[src/rtl/serial_alu_nbit_pkg.sv]
// serial_alu_pkg: opcodes, FSM state type and the subtract-class helper shared by the serial ALU files
package serial_alu_pkg;
  localparam logic [2:0] OP_AND  = 3'b000;
  localparam logic [2:0] OP_OR   = 3'b001;
  localparam logic [2:0] OP_ADD  = 3'b010;
  localparam logic [2:0] OP_SUB  = 3'b011;
  localparam logic [2:0] OP_XOR  = 3'b100;
  localparam logic [2:0] OP_NOR  = 3'b101;
  localparam logic [2:0] OP_SLT  = 3'b110;
  localparam logic [2:0] OP_RSVD = 3'b111;
  typedef enum logic [1:0] {ST_IDLE, ST_RUN, ST_DONE} state_t;
  function automatic logic is_sub(input logic [2:0] op);
    return op == OP_SUB || op == OP_SLT;
  endfunction
endpackage

[src/rtl/serial_alu_nbit_if.sv]
// serial_alu_nbit_if: operand side (in_valid/in_ready/op/a/b) and result side (out_valid/out_ready/result/zero/carry/overflow); master drives operands, slave is the ALU
interface serial_alu_nbit_if #(parameter int WIDTH = 8);
  logic             in_valid;
  logic             in_ready;
  logic [2:0]       op;
  logic [WIDTH-1:0] a;
  logic [WIDTH-1:0] b;
  logic             out_valid;
  logic             out_ready;
  logic [WIDTH-1:0] result;
  logic             zero;
  logic             carry;
  logic             overflow;
  modport master (output in_valid, op, a, b, out_ready, input in_ready, out_valid, result, zero, carry, overflow);
  modport slave (input in_valid, op, a, b, out_ready, output in_ready, out_valid, result, zero, carry, overflow);
endinterface

[src/rtl/serial_alu_nbit_alu_bit_slice.sv]
// alu_bit_slice: combinational 1-bit ALU slice (i_op, i_a_bit, i_b_bit, i_carry_in -> o_res_bit, o_carry_out); SLT only when SERIAL_ALU_SLT_EN is defined
module alu_bit_slice
  import serial_alu_pkg::*;
(
  input  logic [2:0] i_op,
  input  logic       i_a_bit,
  input  logic       i_b_bit,
  input  logic       i_carry_in,
  output logic       o_res_bit,
  output logic       o_carry_out
);
  logic w_b, w_sum, w_maj, w_slt, w_arith;
`ifdef SERIAL_ALU_SLT_EN
  assign w_slt = i_op == OP_SLT;
`else
  assign w_slt = 1'b0;
`endif
  assign w_arith = i_op == OP_ADD || i_op == OP_SUB || w_slt;
  assign w_b = is_sub(i_op) ? ~i_b_bit : i_b_bit;
  assign w_sum = i_a_bit ^ w_b ^ i_carry_in;
  assign w_maj = (i_a_bit & w_b) | (i_a_bit & i_carry_in) | (w_b & i_carry_in);
  assign o_res_bit = i_op == OP_AND ? i_a_bit & i_b_bit :
                     i_op == OP_OR  ? i_a_bit | i_b_bit :
                     i_op == OP_XOR ? i_a_bit ^ i_b_bit :
                     i_op == OP_NOR ? ~(i_a_bit | i_b_bit) :
                     w_arith        ? w_sum : 1'b0;
  assign o_carry_out = w_arith & w_maj;
endmodule

[src/rtl/serial_alu_nbit.sv]
// serial_alu_nbit: WIDTH-bit bit-serial ALU (clk, rst, serial_alu_nbit_if.slave bus), LSB first, WIDTH cycles per op; SLT enabled by SERIAL_ALU_SLT_EN
module serial_alu_nbit
  import serial_alu_pkg::*;
#(
  parameter int WIDTH = 8
) (
  input logic clk,
  input logic rst,
  serial_alu_nbit_if.slave bus
);
  localparam int CNT_W = $clog2(WIDTH);
  state_t           r_state;
  logic [CNT_W-1:0] r_cnt;
  logic [2:0]       r_op;
  logic [WIDTH-1:0] r_a, r_b, r_result;
  logic [WIDTH-2:0] r_sh;
  logic             r_c, r_zero, r_carry, r_ovf;
  logic             w_res_bit, w_cout, w_arith, w_ovf;
  logic [WIDTH-1:0] w_sh_next, w_final;
  alu_bit_slice u_slice (
    .i_op       (r_op),
    .i_a_bit    (r_a[0]),
    .i_b_bit    (r_b[0]),
    .i_carry_in (r_c),
    .o_res_bit  (w_res_bit),
    .o_carry_out(w_cout)
  );
  assign w_sh_next = {w_res_bit, r_sh};
  assign w_arith = r_op == OP_ADD || r_op == OP_SUB;
  assign w_ovf = r_c ^ w_cout;
`ifdef SERIAL_ALU_SLT_EN
  assign w_final = r_op == OP_SLT ? WIDTH'(w_res_bit ^ w_ovf) : w_sh_next;
`else
  assign w_final = w_sh_next;
`endif
  always_ff @(posedge clk) begin
    if (rst) begin
      r_state  <= ST_IDLE;
      r_cnt    <= '0;
      r_result <= '0;
      r_zero   <= 1'b0;
      r_carry  <= 1'b0;
      r_ovf    <= 1'b0;
    end else begin
      case (r_state)
        ST_IDLE: if (bus.in_valid) begin
          r_a     <= bus.a;
          r_b     <= bus.b;
          r_op    <= bus.op;
          r_c     <= is_sub(bus.op);
          r_cnt   <= '0;
          r_state <= ST_RUN;
        end
        ST_RUN: begin
          r_a   <= r_a >> 1;
          r_b   <= r_b >> 1;
          r_sh  <= w_sh_next[WIDTH-1:1];
          r_c   <= w_cout;
          r_cnt <= r_cnt + 1'b1;
          if (r_cnt == CNT_W'(WIDTH - 1)) begin
            r_result <= w_final;
            r_zero   <= ~|w_final;
            r_carry  <= w_arith & w_cout;
            r_ovf    <= w_arith & w_ovf;
            r_state  <= ST_DONE;
          end
        end
        ST_DONE: if (bus.out_ready) r_state <= ST_IDLE;
        default: r_state <= ST_IDLE;
      endcase
    end
  end
  assign bus.in_ready  = r_state == ST_IDLE;
  assign bus.out_valid = r_state == ST_DONE;
  assign bus.result    = r_result;
  assign bus.zero      = r_zero;
  assign bus.carry     = r_carry;
  assign bus.overflow  = r_ovf;
endmodule

[src/flat_wrapper.sv]
// flat-port wrapper written by rule: the top's interface ports become plain ports
module serial_alu_nbit_flat import serial_alu_pkg::*;
#(
  parameter int WIDTH = 8
)
  (clk, rst, bus_in_valid, bus_op, bus_a, bus_b, bus_out_ready, bus_in_ready, bus_out_valid, bus_result, bus_zero, bus_carry, bus_overflow);
  serial_alu_nbit_if #(.WIDTH(WIDTH)) bus_i ();
  input logic clk;
  input logic rst;
  input wire logic [$bits(bus_i.in_valid)-1:0] bus_in_valid;
  input wire logic [$bits(bus_i.op)-1:0] bus_op;
  input wire logic [$bits(bus_i.a)-1:0] bus_a;
  input wire logic [$bits(bus_i.b)-1:0] bus_b;
  input wire logic [$bits(bus_i.out_ready)-1:0] bus_out_ready;
  output wire logic [$bits(bus_i.in_ready)-1:0] bus_in_ready;
  output wire logic [$bits(bus_i.out_valid)-1:0] bus_out_valid;
  output wire logic [$bits(bus_i.result)-1:0] bus_result;
  output wire logic [$bits(bus_i.zero)-1:0] bus_zero;
  output wire logic [$bits(bus_i.carry)-1:0] bus_carry;
  output wire logic [$bits(bus_i.overflow)-1:0] bus_overflow;
  assign bus_i.in_valid = bus_in_valid;
  assign bus_i.op = bus_op;
  assign bus_i.a = bus_a;
  assign bus_i.b = bus_b;
  assign bus_i.out_ready = bus_out_ready;
  assign bus_in_ready = bus_i.in_ready;
  assign bus_out_valid = bus_i.out_valid;
  assign bus_result = bus_i.result;
  assign bus_zero = bus_i.zero;
  assign bus_carry = bus_i.carry;
  assign bus_overflow = bus_i.overflow;
  serial_alu_nbit #(.WIDTH(WIDTH)) u_core (.clk(clk), .rst(rst), .bus(bus_i));
endmodule
[config.mk]
export PLATFORM = ihp-sg13g2
export DESIGN_NAME = serial_alu_nbit_flat
export DESIGN_NICKNAME = d
export VERILOG_FILES = /design/src/rtl/serial_alu_nbit_pkg.sv /design/src/rtl/serial_alu_nbit_if.sv /design/src/rtl/serial_alu_nbit_alu_bit_slice.sv /design/src/rtl/serial_alu_nbit.sv /design/src/flat_wrapper.sv
export SDC_FILE = /design/constraint.sdc
export NUM_CORES = 1
export LEC_CHECK = 0
export ABC_CLOCK_PERIOD_IN_PS = 1800
export CAP_MARGIN = 40
export CORE_MARGIN = 20
export CORE_UTILIZATION = 45
export CTS_CLUSTER_DIAMETER = 40
export DETAILED_ROUTE_END_ITERATION = 10
export DONT_BUFFER_PORTS = 1
export GPL_ROUTABILITY_DRIVEN = 0
export PLACE_DENSITY = 0.65
export SKIP_CTS_REPAIR_TIMING = 1
export SLEW_MARGIN = 10
export SYNTH_ARGS = -nofsm -noshare
export SYNTH_HDL_FRONTEND = slang
export SYNTH_SLANG_ARGS = --single-unit
[constraint.sdc]
create_clock -name clk -period 1.8 [get_ports clk]
set_input_delay 0.27 -clock clk [delete_from_list [all_inputs] [get_ports clk]]
set_output_delay 0.27 -clock clk [all_outputs]
set_load 0.03 [all_outputs]
==> impl_results.md, run 1 <==
- Status: finished, final reports clean
- Leak pwr: 251 nW
- Slew Limit Fails: 0
- Flops & latches, synth: 43
- Critical Path Most Common Cell: buf_1
- Top_reg_cell synth: dfrbpq_1
- Largest net degree at the start of global routing: 18
- Area Overhead vs Synth: 9.04%
- RSZ-0062 raised after global routing: false
- Starting Density: 48.4%
- Synth top area share: 53.8%
- Storage cell area: 2110 µm²
- N_taps: 0
- Synthesized area: 3920 µm²
- Slew headroom: 85.1%
- WL Metal4: 31 µm
- Largest cells by area after synthesis: dfrbpq_1 (54%), a21oi_1 (9.5%), mux2_1 (5.6%)
- Clock Latency Late Sink: 230 ps
- Port bufs: 0
- Via-to-Cell Ratio: 5.41
- CP max stage delay: 370 ps
- Height of the die: 133 µm
- Max frequency: 718 MHz
- Setup TNS: 0 ps
- # IOs: 36
- Worst Tran Pin Value: 375 ps
- CORE AREA: 8100 µm²
- Synth Warn #: 1
- Syn Inst Count: 224
- WL Metal2: 3410 µm
- Hpwl dp: 4690 µm
- Routed WL per cell: 21.8 µm
- Bufs on Longest Clock Path: 2
- CTS Sinks: 43
- Worst vdd ir: 0.00364 V
- Die X: 133 µm
- CP arrival: 1510 ps
- Cell Chain, Critical Path: buf_1 > nor2b_2 > nand4_1 > buf_1 > nand2_1 > a21oi_1
- Final period utilization: 77.3%
- Nets@finish: 301
- Synth unique cells: 30
- TritonCTS clock tree: done
- WHS Endpoint: u_core.r_state[1]
- Max-cap violations: 0
- Endpoints failing hold: 0
- Hold_sp: rst
- DRT antenna net count: 0
- First-pass GRT wire length: 9980 µm
- Worst setup SP type: register
- Area taken by multi-input logic gates: 1560 µm²
- Crit Path Category: register to register
- Pwr Density: 516 nW/µm²
- Die area: 17800 µm²
- Worst-path fanout max: 6
- Row count: 23
- Most Crowded Layer GR: Metal2
- Share of layout cells above drive strength 1: 4.63%
- Critical path's slowest cell: nand4_1
- Fill count: 478
- Metal3 Resource Use GR: 7.71%
- 1st-iter DRT viols: 47
- Worst hold path depth: 1
- Tmin final: 1390 ps
- Num CTS Buffers: 9
- Antenna violations before repair: 0
- Worst Hold Class: primary input to register
- Drt pass-1 iters: 4
- Metal3 Wirelength: 2700 µm
- Clock transition at the registers of the reported paths: 40 ps
- Crit. End Element: register
- Cell taking the most area after synthesis: dfrbpq_1
- Overflow after GRT: 0
- Sequential area share after synthesis: 53.8%
- GRT Overall Usage: 5.24%
- Metal4 Usage GRT: 0%
- Post-route DRC: 0
- Reg2Reg Launch Point: u_core.r_state[0]
- Reg2Reg Depth: 6
- RR Endpoint: u_core.bus.result[3]
- Total Wirelength: 6140 µm
- Metal2 Usage GRT: 14.1%
- # setup viols final: 0
- Post-synthesis average cell area: 17.5 µm²
- Skew final: 2.87 ps
- Vias in the first global route: 1592
- Clk root buf: buf_4
- Pins over their fanout limit: 0
- Via Count: 1520
- # diodes: 0
- H-tree lvl count: 3
- WP data required: 1910 ps
- Layout Utilization: 52.7%
- R2R Setup Slk: 410 ps
==> cells by family after synthesis <==
group / share of synthesized area [%]
AO/OA/AOI/OAI: 13.1
XOR/XNOR: 1.48
buffers and inverters: 6.07
flip-flops: 53.8
multiplexers: 5.56
other: 0.185
AND/OR/NAND/NOR: 19.8
==> Yosys cell counts, types with 3 or more instances <==
cell type	count
inv_1	5
a22oi_1	3
a21oi_1	41
buf_4	4
nand2_1	20
nor2b_1	5
nor2_1	27
buf_2	3
o21ai_1	9
buf_8	5
mux2_1	12
nand2b_1	3
nand3_1	10
dfrbpq_1	43
and2_1	13
==> metrics by stage <==
stage / setup slack, ps / instances / hold slack (ps) / power [mW] / cell area [µm²]
after floorplan: 876 / 266 / 279 / 1.77 / 4220
after global placement: 520 / 267 / 292 / 1.80 / 4110
after detailed placement: 453 / 267 / 296 / 1.81 / 4110
after CTS: 422 / 281 / 83.4 / 2.22 / 4270
after global routing: 317 / 281 / 71.0 / 2.30 / 4270
final: 408 / 281 / 88.6 / 2.20 / 4270
==> state kept, by name, indices dropped and copies added (netlist names) <==
register,cells
u_core.bus.carry,1
u_core.bus.overflow,1
u_core.bus.result,8
u_core.bus.zero,1
u_core.r_a,8
u_core.r_b,8
u_core.r_c,1
u_core.r_cnt,3
u_core.r_op,3
u_core.r_sh,7
u_core.r_state,2
==> final cells by class <==
cell class | count | area share [%]
clock buffer | 9 | 3.06
clock inverter | 5 | 0.637
inverter | 5 | 0.637
multi-input combinational | 162 | 36.6
sequential | 43 | 49.3
tie | 43 | 7.31
timing repair buffer | 14 | 2.38
==> critical path: cells and delay by family, from the launching register on <==
| family | cells | cell delay (ps) |
|---|---|---|
| DFF | 1 | 220 |
| AOI/OAI and AO/OA | 1 | 70 |
| buffers and inverters | 2 | 350 |
| and+or+nand+nor | 3 | 630 |
==> power by group <==
group | total (mW) | internal, mW | switching [mW]
registers | 1.56 | 1.48 | 0.0841
clock network | 0.407 | 0.192 | 0.215
logic | 0.235 | 0.121 | 0.114
==> how the worst max path moves through the flow <==
stage | slack [ps] | cells after the start | startpoint | end
after CTS | 420 | 6 | u_core.r_state[0] | u_core.bus.result[3]
after floorplan | 880 | 7 | rst | u_core.r_c
after global placement | 520 | 6 | u_core.r_state[0] | u_core.bus.result[3]
final | 410 | 6 | u_core.r_state[0] | u_core.bus.result[3]
after global routing | 320 | 6 | u_core.r_state[0] | u_core.bus.result[1]
after detailed placement | 450 | 6 | u_core.r_state[0] | u_core.bus.result[3]
==> layout by cell type, fill, tap and decap left out <==
cell type	synthesis	layout
nor2_1	27	27
nor4_1	2	2
nand4_1	2	2
tiehi	1	43
nor3_2	1	1
nor2b_1	5	5
nand3_1	10	10
and3_1	1	1
buf_1	1	14
xor2_1	2	2
o21ai_1	9	9
or2_1	1	1
buf_4	4	9
xnor2_1	2	2
nor2_2	1	1
mux2_1	12	12
nand2_1	20	20
a22oi_1	3	3
dfrbpq_1	43	43
a21o_1	2	2
inv_1	5	10
nand2b_2	1	1
nor3_1	1	1
a21oi_1	41	41
nand3b_1	2	2
nor2b_2	1	1
and2_1	13	13
nand2b_1	3	3
==> layer usage <==
metal / vias up / share of wire [%]
Metal1: 861 / -
Metal2: 651 / 56
Metal3: 8 / 44
Metal4: 0 / 0.51
Metal5: - / 0
Note: power is estimated with default switching activity, not from simulation.
==> run 2, diff against run 1 <==
--- a/config.mk
+++ b/config.mk
@@ -5,7 +5,8 @@
 export SDC_FILE = /design/constraint.sdc
 export NUM_CORES = 1
 export LEC_CHECK = 0
-export ABC_CLOCK_PERIOD_IN_PS = 1800
+export ABC_AREA = 1
+export ABC_CLOCK_PERIOD_IN_PS = 1300
 export CAP_MARGIN = 40
 export CORE_MARGIN = 20
 export CORE_UTILIZATION = 45
==> constraint.sdc (replaced) <==
create_clock -name clk -period 1.3 [get_ports clk]
set_input_delay 0.195 -clock clk [delete_from_list [all_inputs] [get_ports clk]]
set_output_delay 0.195 -clock clk [all_outputs]
set_load 0.03 [all_outputs]
==> impl_results.md, run 2 <==
- Status: finished, final reports clean
- Largest net degree at the start of global routing: 9 (-9)
- Worst Hold Class: primary input to register
- Endpoints failing hold: 0 (unchanged)
- Commonest cells after routing, fill and taps aside: o21ai_1 (55), dfrbpq_1 (43), tiehi (43)
- # diodes: 0 (unchanged)
- N_taps: 0 (unchanged)
- Top_reg_cell synth: dfrbpq_1
- Via Count: 1565 (+3.0%)
- Routed WL per cell: 20.1 µm (-8.0%)
- Row count: 23 (unchanged)
- Share of layout cells above drive strength 1: 5.59% (+0.97 points)
- TritonCTS clock tree: done
- Post-route DRC: 0 (unchanged)
- Most common cell after layout, fill and taps aside: o21ai_1
- Reg2Reg Launch Point: u_core.r_op[1]
- Die X: 131 µm (-2.0%)
- Clock transition at the registers of the reported paths: 50 ps (about the same)
- H-tree lvl count: 3 (unchanged)
- CORE AREA: 7850 µm² (-3.1%)
- # setup viols final: 0 (unchanged)
- First-pass GRT wire length: 9760 µm (-2.2%)
- Die area: 17100 µm² (-4.0%)
- Skew final: 3.65 ps (+0.785 ps)
- Worst vdd ir: 0.00577 V (+58%)
- Crit. End Element: register
- Synth Warn #: 1 (unchanged)
- Cell taking the most area after synthesis: dfrbpq_1
- Height of the die: 131 µm (-2.0%)
- Slew Limit Fails: 0 (unchanged)
- Layout Utilization: 54.2% (+1.5 points)
- Final worst-path setup slack: 159 ps (-249 ps)
- Slew headroom: 90.6% (+5.5 points)
- Worst-path fanout max: 4 (-2)
- Synthesized area: 3690 µm² (-5.7%)
- Drt pass-1 iters: 4 (unchanged)
- Setup TNS: 0 ps (unchanged)
- CP arrival: 1240 ps (-270 ps)
- # IOs: 36 (unchanged)
- Bufs on Longest Clock Path: 2 (unchanged)
- Leak pwr: 235 nW (-6.4%)
- Clock Latency Late Sink: 230 ps (about the same)
- Clk root buf: buf_4
- Critical Path Start: u_core.r_op[1]
- Synth unique cells: 20 (-33%)
- Starting Density: 47.1% (-1.3 points)
- Pins over their fanout limit: 0 (unchanged)
- Num CTS Buffers: 9 (unchanged)
- WP data required: 1400 ps (-510 ps)
- Flops & latches, synth: 43 (unchanged)
- Via-to-Cell Ratio: 5.15 (-4.8%)
- RSZ-0062 raised after global routing: false
- Crit Path Category: register to register
- Area Overhead vs Synth: 15.1%
- Worst hold path depth: 2 (+1)
- Pwr Density: 703 nW/µm² (+36%)
- Pre-CTS WS: 189 ps (-264 ps)
- Synth top area share: 57.0% (+3.2 points)
- Tmin final: 1140 ps (-251 ps)
- GRT Overall Usage: 5.26% (+0.023 points)
- Largest cells by area after synthesis: dfrbpq_1 (57%), o21ai_1 (14%), nand2_1 (7.7%)
- DRT antenna net count: 0 (unchanged)
- Total Wirelength: 6110 µm (-0.44%)
- Post-synth top cells: o21ai_1 (55), dfrbpq_1 (43), nand2_1 (39)
- Count leader, synth: o21ai_1
- Sequential area share after synthesis: 57.0% (+3.2 points)
- Antenna violations before repair: 0 (unchanged)
- CTS Sinks: 43 (unchanged)
- Final period utilization: 87.8% (+10 points)
- Hpwl dp: 4820 µm (+2.8%)
- Worst Hold Slack: 68.0 ps (-20.7 ps)
- Vias in the first global route: 1603 (+0.69%)
- Hold_sp: bus_b[7]
- Nets@finish: 324 (+7.6%)
- Overflow after GRT: 0 (unchanged)
- Worst setup SP type: register
- Syn Inst Count: 237 (+5.8%)
- 1st-iter DRT viols: 56 (+19%)
- Reg2Reg Depth: 10 (+4)
- Fill count: 459 (-4.0%)
- Max-cap violations: 0 (unchanged)
- Worst Tran Pin Value: 236 ps (-139 ps)
- Max frequency: 876 MHz (+22%)
- Port bufs: 0 (unchanged)
- Post-synthesis average cell area: 15.6 µm² (-11%)
-- run 2: cell types whose count changed in the layout (fill, tap and decap cells not counted), sizes merged, moves of 9 or more --
cell / previous run / this run
o21ai: 9 / 55
inv: 10 / 32
a21oi: 41 / 20
nand2: 20 / 39
nor2: 28 / 10
and2: 13 / 0
mux2: 12 / 0
nand2b: 4 / 13
-- run 2: logic make-up after synthesis --
family                 count (synthesis)  synth area share (%)
AO/OA/AOI/OAI                         76                  18.8
XOR/XNOR                               1                 0.393
buffers and inverters                 36                  5.89
flip-flops                            43                  57.0
other                                  1                 0.196
AND/OR/NAND/NOR                       80                  17.7
-- run 2: final timing paths --
kind                         end  slack (ps)
setup / recovery  u_core.r_sh[6]         160
hold / removal     u_core.r_b[7]          70
setup reg to reg  u_core.r_sh[6]         160
hold reg to reg   u_core.r_sh[2]         290
-- run 2: final cells by class --
cell class / count / area (µm²) / area share (%)
clock buffer: 9 / 131 / 3.07
sequential: 43 / 2110 / 49.6
multi-input combinational: 157 / 1360 / 32.1
inverter: 27 / 151 / 3.54
timing repair buffer: 20 / 161 / 3.80
clock inverter: 5 / 27.2 / 0.640
tie: 43 / 312 / 7.34
-- run 2: critical path: stages (launching register included) --
cell and delay [ps]:
dfrbpq_1 190, inv_1 60, a21oi_1 110, nand2_1 80, nand2_1 50, nand3_1 150
nand3_1 90, nand3_1 110, nand2_1 70, nand2_1 60, o21ai_1 50
-- run 2: power by group --
| part | switching, mW | internal, mW |
|---|---|---|
| clock | 0.297 | 0.266 |
| sequential | 0.0626 | 2.02 |
| combinational | 0.212 | 0.133 |
| total | 0.572 | 2.42 |
-- run 2: routing by layer --
metal   vias up  global-route usage (%)  share of wire, %  wire length, µm
Metal2      646                    13.4                53             3260
Metal4        2                       0               1.3               78
Metal5        -                       0              0.16               10
Metal3       15                    8.26                45             2760
Metal1      902                       -                 -                -
-- run 2: per-stage QoR --
stage | cells | cell area [µm²] | total power, mW
global placement | 289 | 4080 | 2.43
CTS | 303 | 4230 | 3.01
floorplan | 279 | 4000 | 2.36
detailed placement | 289 | 4080 | 2.45
global route | 304 | 4250 | 3.12
finish | 304 | 4250 | 2.99
